<file path="src/rtl/seq_multiplier.sv">
// Sequential shift-add multiplier: one partial product per clock, optional
// two's-complement operands, registered product held until the next completion.
module seq_multiplier #(
    parameter int unsigned WIDTH = 4
) (
    input  logic               clk,
    input  logic               reset,
    input  logic               start,
    input  logic               signed_mode,
    input  logic [WIDTH-1:0]   a_in,
    input  logic [WIDTH-1:0]   b_in,
    output logic [2*WIDTH-1:0] result,
    output logic               ready,
    output logic               done
);

    localparam int unsigned PW = 2 * WIDTH;
    localparam int unsigned CW = $clog2(WIDTH + 1);

    typedef enum logic [1:0] {
        IDLE,
        CALC,
        DONE
    } state_e;

    state_e          state_q, state_d;
    logic [PW-1:0]   mcand_q, mcand_d;
    logic [WIDTH-1:0] mplier_q, mplier_d;
    logic [PW-1:0]   acc_q, acc_d;
    logic [CW-1:0]   cnt_q, cnt_d;
    logic            sign_q, sign_d;
    logic [PW-1:0]   result_q, result_d;
    logic            ready_q, ready_d;
    logic            done_q, done_d;

    // Operand magnitudes; the most-negative value maps to 2^(WIDTH-1) unsigned.
    logic [WIDTH-1:0] a_mag_c, b_mag_c;
    always_comb begin
        a_mag_c = (signed_mode && a_in[WIDTH-1]) ? (~a_in + WIDTH'(1)) : a_in;
        b_mag_c = (signed_mode && b_in[WIDTH-1]) ? (~b_in + WIDTH'(1)) : b_in;
    end

    // Next-state and datapath; the multiplicand shifts left so each step adds
    // it at the current bit weight.
    always_comb begin
        state_d  = state_q;
        mcand_d  = mcand_q;
        mplier_d = mplier_q;
        acc_d    = acc_q;
        cnt_d    = cnt_q;
        sign_d   = sign_q;
        result_d = result_q;
        done_d   = 1'b0;

        case (state_q)
            IDLE: begin
                if (start) begin
                    mcand_d  = PW'(a_mag_c);
                    mplier_d = b_mag_c;
                    sign_d   = signed_mode & (a_in[WIDTH-1] ^ b_in[WIDTH-1]);
                    acc_d    = '0;
                    cnt_d    = CW'(WIDTH);
                    state_d  = CALC;
                end
            end
            CALC: begin
                if (mplier_q[0]) begin
                    acc_d = acc_q + mcand_q;
                end
                mcand_d  = mcand_q << 1;
                mplier_d = mplier_q >> 1;
                cnt_d    = cnt_q - CW'(1);
                if (cnt_q == CW'(1)) begin
                    state_d = DONE;
                end
            end
            DONE: begin
                result_d = sign_q ? (~acc_q + PW'(1)) : acc_q;
                done_d   = 1'b1;
                state_d  = IDLE;
            end
            default: begin
                state_d = IDLE;
            end
        endcase

        ready_d = (state_d == IDLE);
    end

    always_ff @(posedge clk) begin
        if (reset) begin
            state_q  <= IDLE;
            mcand_q  <= '0;
            mplier_q <= '0;
            acc_q    <= '0;
            cnt_q    <= '0;
            sign_q   <= 1'b0;
            result_q <= '0;
            ready_q  <= 1'b1;
            done_q   <= 1'b0;
        end else begin
            state_q  <= state_d;
            mcand_q  <= mcand_d;
            mplier_q <= mplier_d;
            acc_q    <= acc_d;
            cnt_q    <= cnt_d;
            sign_q   <= sign_d;
            result_q <= result_d;
            ready_q  <= ready_d;
            done_q   <= done_d;
        end
    end

    assign result = result_q;
    assign ready  = ready_q;
    assign done   = done_q;

endmodule

</file>
<file path="config.mk">
export PLATFORM = asap7
export DESIGN_NAME = seq_multiplier
export DESIGN_NICKNAME = d
export VERILOG_FILES = /design/src/rtl/seq_multiplier.sv
export SDC_FILE = /design/constraint.sdc
export NUM_CORES = 1
export LEC_CHECK = 0
export ABC_CLOCK_PERIOD_IN_PS = 330
export BUFFER_PORTS_ARGS = -buffer_cell BUFx2_ASAP7_75t_R
export CAP_MARGIN = 20
export CORE_ASPECT_RATIO = 1.75
export CORE_MARGIN = 1.5
export CORE_UTILIZATION = 54
export CORNER = TC
export CTS_CLUSTER_DIAMETER = 8
export CTS_CLUSTER_SIZE = 8
export DETAILED_ROUTE_END_ITERATION = 6
export PLACE_DENSITY_LB_ADDON = 0.08
export SLEW_MARGIN = 15
export SYNTH_ARGS = -nofsm -noshare
export SYNTH_HDL_FRONTEND = slang
export SYNTH_SLANG_ARGS = --single-unit
</file>
<file path="constraint.sdc">
# times in ps, capacitances in fF
create_clock -name clk -period 330 [get_ports clk]
set_clock_uncertainty 20 [all_clocks]
set_input_delay 16.5 -clock clk [delete_from_list [all_inputs] [get_ports clk]]
set_output_delay 16.5 -clock clk [all_outputs]
set_load 1 [all_outputs]
</file>
### After elaboration in Yosys (flattened, before gate mapping)

Index checks and enable logic that the tools add are counted.

| storage, ports and cells | value |
|---|---|
| bits of input ports | 12 |
| output and inout bits | 10 |
| bits in registers | 36 |
| logic and storage cells | 48 |

| cells by class | value |
|---|---|
| muxes and demuxes | 16 |
| $add $sub $neg | 5 |
| reductions and logical operators | 8 |
| equal/unequal tests | 5 |
| bitwise logic cells | 5 |

Operators with widths:

| kind | count |
|---|---|
| two-way mux 8 bit | 4 |
| one-hot mux 8 bit (2 select lines) | 2 |
| two-way mux 4 bit | 3 |
| adder 4 x 1 -> 4 bit, second input constant | 2 |
| adder 8 x 1 -> 8 bit, second input constant | 1 |
| adder 8 bit | 1 |
| NOT 4 bit | 2 |
| NOT 8 bit | 1 |
| one-hot mux 4 bit (2 select lines) | 1 |
| one-hot mux 3 bit (2 select lines) | 1 |
| zero test 2 bit | 2 |
| two-way mux 2 bit | 2 |
| inequality test 2 bit, second input constant | 2 |
| one-hot mux 2 bit (2 select lines) | 1 |
| AND reduction 2 bit | 2 |
| equality test 3 x 1 -> 1 bit, second input constant | 1 |
| two-way mux 3 bit | 1 |
| AND reduction 3 bit | 1 |
| subtractor 3 x 1 -> 3 bit, second input constant | 1 |
| equality test 2 x 1 -> 1 bit, second input constant | 1 |
| equality test 2 bit, second input constant | 1 |
| logical AND 1 bit | 2 |
| nonzero test 2 bit | 1 |
| bitwise AND 1 bit | 1 |
| other kinds (2) | 2 |

### Logic depth before layout (Yosys ltp)

Gate-level depths: netlist of run 1.

| depth | value |
|---|---|
| depth after elaboration | 5 |
| mapped depth | 7 |
| depth with buffers taken out | 7 |

### Worst setup path before layout of run 1

Ideal clock, no wire load.

| path | value |
|---|---|
| kind | flip-flop to flip-flop |
| start | reg acc_q[1] |
| end | reg acc_q[6] |
| data required time | 288.6 ps |
| setup slack | 6.8 ps |
| buffers on the path | 0 |
| library setup time | 21.4 ps |
| arrival | 281.7 ps |
| cell stages (with the launch flop) | 8 |
| clock period less this slack | 323.2 ps |
| path through | DFFHQNx1 -> INVx1 -> FAx1 -> MAJx2 -> AO21x1 -> OA211x2 -> OR5x1 -> NAND3x1 |

| on the way | value |
|---|---|
| cells in the longest elaborated chain, start to end | 3 |

RTL lines:

| element | RTL line | RTL |
|---|---|---|
| from (decl) | 29 | `logic [PW-1:0] acc_q, acc_d;` |
| from (signal assigned) | 95 | `acc_q <= '0;` |
| from (signal assigned) | 105 | `acc_q <= acc_d;` |
| adder 8 bit | 68 | `acc_d = acc_q + mcand_q;` |
| two-way mux 8 bit | 67 | `if (mplier_q[0]) begin` |
| one-hot mux 8 bit (2 select lines) | 55 | `case (state_q)` |

No other way between the ends. The select of a mux whose other input is x is not followed.
A chain may end at the register's enable or synchronous reset.

### Final worst setup path of run 1

| path | value |
|---|---|
| start | reg mcand_q[0] |
| end | reg acc_q[6] |

| on the way | value |
|---|---|
| cells in the longest elaborated chain, start to end | 3 |

RTL lines:

| element | RTL line | RTL |
|---|---|---|
| from (decl) | 27 | `logic [PW-1:0] mcand_q, mcand_d;` |
| from (signal assigned) | 103 | `mcand_q <= mcand_d;` |
| adder 8 bit | 68 |  |
| two-way mux 8 bit | 67 |  |
| one-hot mux 8 bit (2 select lines) | 55 |  |

No other way between the ends. The select of a mux whose other input is x is not followed.

==> results.cfg, run 1 <==
[clock_network]
post_cts_resized = 0
numCtsBuffers = 5
cts_root_buf = BUFx2
htree_levels = 2
clkTransAtPathRegs_ps = 34
cts_sinks = 36
clk_latency_ps = 54
cts_tree = built
clockBufferDepth = 2

[finish]
multi_input_area_sq_um = 19.7
nFillCells = 316
fin_nets = 313
regArea_sq_um = 10.5
diodes = 0
drive_above_1_share_pct = 41.0
syn_to_final_growth_pct = 16.5

[logic_synthesis]
synth.cell_area_sq_um = 32.9
async_flop_share_pct = 0
ys_types = 36
ys_warn_count = 1
avgSynthCellArea_sq_um = 0.126
ys.flop_type = DFFHQNx1
ys_seq_area_share_pct = 31.9
synth_fp_nets = 275
ys_ff_latch = 36
postSynthCellCount = 262

[status]
status = finished clean

[critical_path]
end_kind = register
required_ps = 349
critPathArrivalTime_ps = 336
cp-start-kind = register
criticalPathCategory = register to register
cp_max_fo = 4

[detailed_routing]
drtAntennaViolNets = 0
drt_iter0_markers = 23
wirelength_microns = 611
drc = 0
vias = 2386
post_drt_wl_per_cell_microns = 1.63
dr.pass1.iters = 4
routed_via_density = 6.38

[global_route]
grt_max_degree = 18
grt_pass1_vias = 2240
grt_pass1_wl_microns = 1010
grtUsageTotal_pct = 6.57
grt_remaining_overflow = 0

[floorplanning]
core_area_sq_um = 58.8
io_pins = 22
dieArea_sq_um = 119
die_y_microns = 13.3
initial_core_util_pct = 56.0
rows = 37
fp.dieW_microns = 8.90

[pwr]
leakagePower_nw = 36.6
cellPowerDensity_nw_per_um2 = 7650
peakVddDrop_uv = 5100

[place]
gp_congestion = 0.535
hpwl_microns = 459
io_buffers = 21
dp_slack_ps = 16.3

[sta]
slew_headroom_pct = 66.5
whs_ps = 6.65
rsz0062_at_grt = false
min_period_ps = 317
worst_slew_pin_slew_ps = 107
setup_tns_ps = 0
period_share_pct = 96.0
setup_viol = 0
fmax_mhz = 3160
slew_violations = 0
worst_slack_ps = 13.2
hold_viol = 0

[hold_path]
hold_class = input port to register

[flow_run]
max-cap-violations = 0
## registers in the layout, summed over array words and instances (netlist names)
name      cells
acc_q         8
mcand_q       8
result        8
mplier_q      4
cnt_q         3
state_q       2
done          1
ready         1
sign_q        1
## per-stage QoR
stage               instances  util (%)  instance area, sq um  power [mW]
floorplan                 262         -                  32.9       0.185
global placement          351      61.5                  36.2       0.193
detailed placement        351      61.5                  36.2       0.193
CTS                       374      65.2                  38.4       0.294
global route              374      65.2                  38.4       0.301
finish                    374      65.2                  38.4       0.294
## layout make-up
| class | count | share of cell area, % |
|---|---|---|
| Multi-Input combinational cell | 180 | 51.4 |
| Sequential cell | 36 | 27.4 |
| Timing Repair Buffer | 49 | 9.77 |
| Tap cell | 74 | 5.63 |
| Inverter | 28 | 3.23 |
| Clock buffer | 7 | 2.62 |
## worst max-delay path, stage by stage, from the launching register on
cell and delay, ps:
DFFHQNx1 69, NOR2x1 20, FAx1 28, MAJx2 38
AO21x1 22, OA211x2 37, OR5x1 50, NAND3x1 17
## timing repair
| item | CTS | global route |
|---|---|---|
| hold buffers | 16 | 0 |
| setup buffers | 0 | 0 |
| hold endpoints to repair | 14 | 0 |
| setup endpoints to repair | 0 | 0 |
## worst paths after layout
kind                    from          to  slack (ps)  cells past startpoint
setup / recovery  mcand_q[0]    acc_q[6]          13                      7
hold / removal       a_in[1]  mcand_q[1]           7                      5
setup reg to reg  mcand_q[0]    acc_q[6]          13                      7
hold reg to reg     cnt_q[2]  state_q[1]          46                      1
## layer usage
layer	part of all wire [%]	routed length [microns]	track usage [%]
M6	0	0	0
M4	4.7	29	2.00
M7	0	0	0
M3	59	363	15.8
M5	2.5	15	1.99
M2	33	202	11.5
## power by group
part | internal [mW] | leakage (nW) | switching [mW]
sequential | 0.135 | 7.95 | 0.00555
clock | 0.0581 | 1.36 | 0.0446
combinational | 0.0240 | 27.3 | 0.0262
## Yosys cell counts (3+ instances only)
library cell | instances | area share, %
OAI22x1 | 6 | 2.7
NAND2x1 | 9 | 2.4
AO32x1 | 3 | 1.1
MAJx2 | 5 | 2.0
INVx1 | 27 | 3.6
OR3x1 | 17 | 4.5
BUFx2 | 14 | 3.1
AND3x1 | 16 | 4.2
DFFHQNx1 | 36 | 32
OA211x2 | 12 | 4.2
XNOR2x2 | 7 | 3.4
AO21x1 | 23 | 6.1
OR4x1 | 6 | 1.9
AND4x1 | 3 | 0.93
XOR2x2 | 11 | 5.4
OAI21x1 | 3 | 1.1
AND2x2 | 12 | 3.2
OA21x2 | 12 | 3.7
NOR2x1 | 15 | 4.0
## cell families after synthesis
group	share of synthesized area, %
adders and majority gates	2.61
xor gates and xnor gates	9.30
AOI/OAI and AO/OA	22.4
and+or+nand+nor	25.6
buffers and inverters	8.28
DFF	31.9
## cells in the final DEF, fill, tap and decap left out, types with 3 or more instances in the layout
cell type  netlist  final
OA211x2         12     12
OR4x1            6      6
AO21x1          23     23
DFFHQNx1        36     36
XOR2x2          11     11
AND2x2          12     12
OR3x1           17     17
NOR2x1          15     15
AO32x1           3      3
INVx1           27     27
OA21x2          12     12
XNOR2x2          7      7
MAJx2            5      5
BUFx2           14     42
OAI21x1          3      3
OAI22x1          6      6
AND4x1           3      3
AND3x1          16     16
BUFx3            2     12
NAND2x1          9      9
Power figures use the tool's default switching activity.
==> run 2, diff against run 1 <==
- CELL_PAD_IN_SITES_DETAIL_PLACEMENT: unset -> 2
- CELL_PAD_IN_SITES_GLOBAL_PLACEMENT: unset -> 2
- CORE_UTILIZATION: 54 -> 35
==> run 2 against run 1 <==
  * Sequential power is essentially flat
  * Global-route usage is 0.81 points lower
  * Sequential cell count is the same
  * Largest power group unchanged
==> results.cfg, run 2 (synthesized netlist as in run 1, its figures left out) <==
[sta]
slew_violations = 0
worst_slack_ps = 21.8
setup_viol = 0
whs_ps = 0.276
rsz0062_at_grt = false
fmax_mhz = 3240
slew_headroom_pct = 55.2
min_period_ps = 308
setup_tns_ps = 0
period_share_pct = 93.4
worst_slew_pin_slew_ps = 144
hold_viol = 0

[critical_path]
critical_path.top_delay_family = adder cells
slowest_delay_ps = 56
crit_start = mcand_q[1]
r2r-start = mcand_q[1]
crit_chain = INVx1 > FAx1 > MAJx2 > AO21x1 > OA211x2 > OR5x1 > NAND3x1
crit_path_top_delay_cell = DFFHQNx1
critPathArrivalTime_ps = 332
cp_max_fo = 2
required_ps = 354
cp-start-kind = register
criticalPathCategory = register to register
cp.buffers_inverters = 1
end_kind = register

[hold_path]
hold_class = input port to register
hp-start = signed_mode

[detailed_routing]
dr.pass1.iters = 4
drt_iter0_markers = 25
wirelength_microns = 739
vias = 2376
drtAntennaViolNets = 0
drc = 0
routed_via_density = 6.00
post_drt_wl_per_cell_microns = 1.87

[floorplanning]
die_y_microns = 15.8
io_pins = 22
core_area_sq_um = 92.5
rows = 47
initial_core_util_pct = 35.6
fp.dieW_microns = 10.3
dieArea_sq_um = 164

[clock_network]
post-cts-setup-buffers = 0
htree_levels = 2
numCtsBuffers = 5
cts_tree = built
clockBufferDepth = 2
clkTransAtPathRegs_ps = 25
clk_latency_ps = 57
cts_root_buf = BUFx4
cts_sinks = 36

[global_route]
grt_max_degree = 21
grt_pass1_vias = 2528
grt_remaining_overflow = 0
grt_pass1_wl_microns = 1200
grtUsageTotal_pct = 5.76

[status]
status = finished clean

[place]
dp_slack_ps = 20.2
post-place-cells = 375
gp_congestion = 0.513
io_buffers = 21
place_area_sq_um = 37.1
hpwl_microns = 574

[finish]
syn_to_final_growth_pct = 18.2
drive_above_1_share_pct = 41.4
final_cell_mix = DFFHQNx1 (36), BUFx2 (35), INVx1 (27)
postLayoutCellArea_sq_um = 38.9
final_common_cell = DFFHQNx1
instances_no_fill = 396
diodes = 0
fin_nets = 314
final_core_util_pct = 42.1

[flow_run]
max-cap-violations = 0

[pwr]
p_total_mw = 0.284
cellPowerDensity_nw_per_um2 = 7290
leakagePower_nw = 36.6
peakVddDrop_uv = 1980
==> run 2: cell count changes in the layout (fill, tap and decap cells not counted) <==
cell	before	now
BUFx2	42	35
BUFx24	1	0
BUFx3	12	16
BUFx4	0	5
INVx3	0	1
==> run 2: tightest hold or removal path: stages <==
cell	delay, ps
BUFx2	15
BUFx2	23
AND3x1	17
OA21x2	22
==> run 2: repair_timing <==
item	CTS	global route
setup endpoints to repair	0	0
hold endpoints to repair	11	1
gates resized for setup	0	0
hold buffers	12	1
==> run 2: path summary, 6_finish.rpt <==
check,to,slack [ps],cells after the start
worst max register to register,acc_q[6],22,7
worst max-delay path,acc_q[6],22,7
worst min-delay path,sign_q,0.3,4
worst min register to register,state_q[1],48,1
==> run 2: cell type report <==
| cell class | instances | area, sq um |
|---|---|---|
| well taps | 94 | 2.74 |
| clock inverters | 1 | 0.0729 |
| clock buffers | 7 | 0.787 |
| multi-input cells | 180 | 19.7 |
| fillers | 620 | 53.6 |
| repair buffers | 50 | 3.88 |
| inverters | 28 | 1.24 |
| flip-flops and latches | 36 | 10.5 |
==> run 2: where the power goes <==
| group | leakage, nW | total [mW] | switching [mW] | internal, mW |
|---|---|---|---|---|
| logic | 27.6 | 0.0519 | 0.0271 | 0.0247 |
| registers | 7.95 | 0.141 | 0.00536 | 0.135 |
| clock network | 1.05 | 0.0912 | 0.0469 | 0.0443 |
| total | 36.6 | 0.284 | 0.0793 | 0.204 |
==> run 2: layer usage <==
metal  GRT usage [%]  part of all wire, %  routed length (microns)  vias up
M7                 0                    0                        0        -
M1                 -                    -                        -      983
M5              1.65                  2.0                       15        0
M4              1.21                  3.7                       27       14
M6                 0                    0                        0        0
M3              15.0                   60                      441       61
M2              9.41                   35                      255     1318
==> run 3, diff against run 2 <==
--- a/config.mk
+++ b/config.mk
@@ -7,3 +7,3 @@
 export LEC_CHECK = 0
-export ABC_CLOCK_PERIOD_IN_PS = 330
+export ABC_CLOCK_PERIOD_IN_PS = 260
 export BUFFER_PORTS_ARGS = -buffer_cell BUFx2_ASAP7_75t_R
@@ -20,3 +20,2 @@
 export PLACE_DENSITY_LB_ADDON = 0.08
-export SLEW_MARGIN = 15
 export SYNTH_ARGS = -nofsm -noshare
==> constraint.sdc (replaced) <==
# times in ps, capacitances in fF
create_clock -name clk -period 260 [get_ports clk]
set_clock_uncertainty 20 [all_clocks]
set_input_delay 52 -clock clk [delete_from_list [all_inputs] [get_ports clk]]
set_output_delay 52 -clock clk [all_outputs]
set_load 1 [all_outputs]
==> run 3 against run 2 <==
  * The run now ends with negative setup slack unresolved
  * Combinational power increased by 52%
  * Global-route usage increased by 0.28 points
  * Register-to-register slack got worse by 60 ps
  * Utilization increased by 3.3 points
  * Sequential power increased by 26%
  * Clock-buffer cell count unchanged
  * Total power increased by 27%
  * Fmax increased by 3.4%
  * Worst setup slack got worse by 60 ps
  * Routed wire length increased by 4.6%
  * Sequential share of layout area decreased by 2.0 points
  * Critical path type unchanged
  * Critical endpoint unchanged
  * Highest routed layer unchanged
==> results.cfg, run 3 (synthesized netlist as in run 1, its figures left out) <==
[floorplanning]
die_y_microns = 15.8
core_area_sq_um = 92.5
initial_core_util_pct = 35.6
rows = 47
fp.dieW_microns = 10.3
dieArea_sq_um = 164
io_pins = 22

[place]
place_area_sq_um = 40.4
gp_congestion = 0.519
hpwl_microns = 626
dp_slack_ps = -39.1
post-place-cells = 406
io_buffers = 21

[finish]
instances_no_fill = 419
final_cell_mix = BUFx3 (42), DFFHQNx1 (36), INVx1 (26)
postLayoutCellArea_sq_um = 42.0
fin_nets = 338
syn_to_final_growth_pct = 27.5
nFillCells = 641
final_common_cell = BUFx3
diodes = 0
drive_above_1_share_pct = 46.5

[clock_network]
cts_sinks = 36
cts_tree = built
htree_levels = 2
clkTransAtPathRegs_ps = 23
clockBufferDepth = 2
numCtsBuffers = 5
clk_latency_ps = 56
cts_root_buf = BUFx4

[detailed_routing]
drtAntennaViolNets = 0
drc = 0
dr.pass1.iters = 2
post_drt_wl_per_cell_microns = 1.84
routed_via_density = 5.92
wirelength_microns = 773
drt_iter0_markers = 32
vias = 2481

[sta]
slew_headroom_pct = 82.3
whs_ps = 12.6
slew_violations = 0
worst_slack_ps = -38.0
hold_viol = 0
period_share_pct = 115
worst_slew_pin_slew_ps = 56.6
min_period_ps = 298
setup_tns_ps = -149
fmax_mhz = 3360
rsz0062_at_grt = true
setup_viol = 5

[pwr]
leakagePower_nw = 43.9
peakVddDrop_uv = 2340
cellPowerDensity_nw_per_um2 = 8610

[global_route]
grtUsageTotal_pct = 6.03
grt_max_degree = 14
grt_pass1_wl_microns = 1240
grt_remaining_overflow = 0
grt_pass1_vias = 2553

[critical_path]
cp_max_fo = 2
cp-start-kind = register
end_kind = register
required_ps = 283
r2r_setup_slack_ps = -38
criticalPathCategory = register to register
critPathArrivalTime_ps = 321

[hold_path]
hold_class = input port to register

[status]
status = complete, but fails checks
violations = negative setup slack

[flow_run]
max-cap-violations = 0
[run 3: cell count changes in the layout (fill, tap and decap cells not counted), sizes merged]
cell,delta
BUF,+24
INV,-1
[run 3: where the power goes]
group	internal, mW	total [mW]	switching (mW)
combinational	0.0408	0.0788	0.0379
sequential	0.172	0.178	0.00611
clock	0.0489	0.105	0.0556
[run 3: worst max-delay path, stage by stage (launching register included)]
cell,delay (ps)
DFFHQNx1,59
NOR2x1,21
FAx1,27
MAJx2,36
AO21x1,22
OA211x2,36
OR5x1,49
NAND3x1,15
[run 3: worst paths after layout]
path / from / to / cells after the start
worst max-delay path: acc_q[0] / acc_q[6] / 7
worst min-delay path: signed_mode / mplier_q[3] / 3
worst max register to register: acc_q[0] / acc_q[6] / 7
worst min register to register: cnt_q[2] / state_q[1] / 1
[run 3: layout make-up]
class	count	area, sq um	share of cell area (%)
inverter	28	1.25	2.99
sequential	36	10.5	25.0
timing repair buffer	74	6.81	16.2
multi-input combinational	180	19.9	47.5
tap	94	2.74	6.53
clock buffer	7	0.744	1.77
[run 3: repair_timing]
item / 4_1_cts / 5_1_grt
setup buffers: 4 / 2
endpoints found under the hold margin: 0 / 0
pin swaps: 9 / 9
endpoints found under the setup margin: 10 / 8
hold buffers: 0 / 0
gates resized for setup: 5 / 0
[run 3: per-stage QoR]
| stage | power [mW] | utilization (%) |
|---|---|---|
| 2_1_floorplan | 0.235 | - |
| 3_3_place_gp | 0.261 | 43.6 |
| 3_5_place_dp | 0.261 | 43.6 |
| 4_1_cts | 0.363 | 45.2 |
| 5_1_grt | 0.373 | 45.4 |
| 6_report | 0.361 | 45.4 |
[run 3: layer usage]
metal	track usage, %	share of wire (%)	wire length (microns)
M2	9.40	33	255
M5	1.85	2.1	16
M4	1.55	3.8	29
M7	0	0	0
M6	0	0	0
M3	15.8	61	472
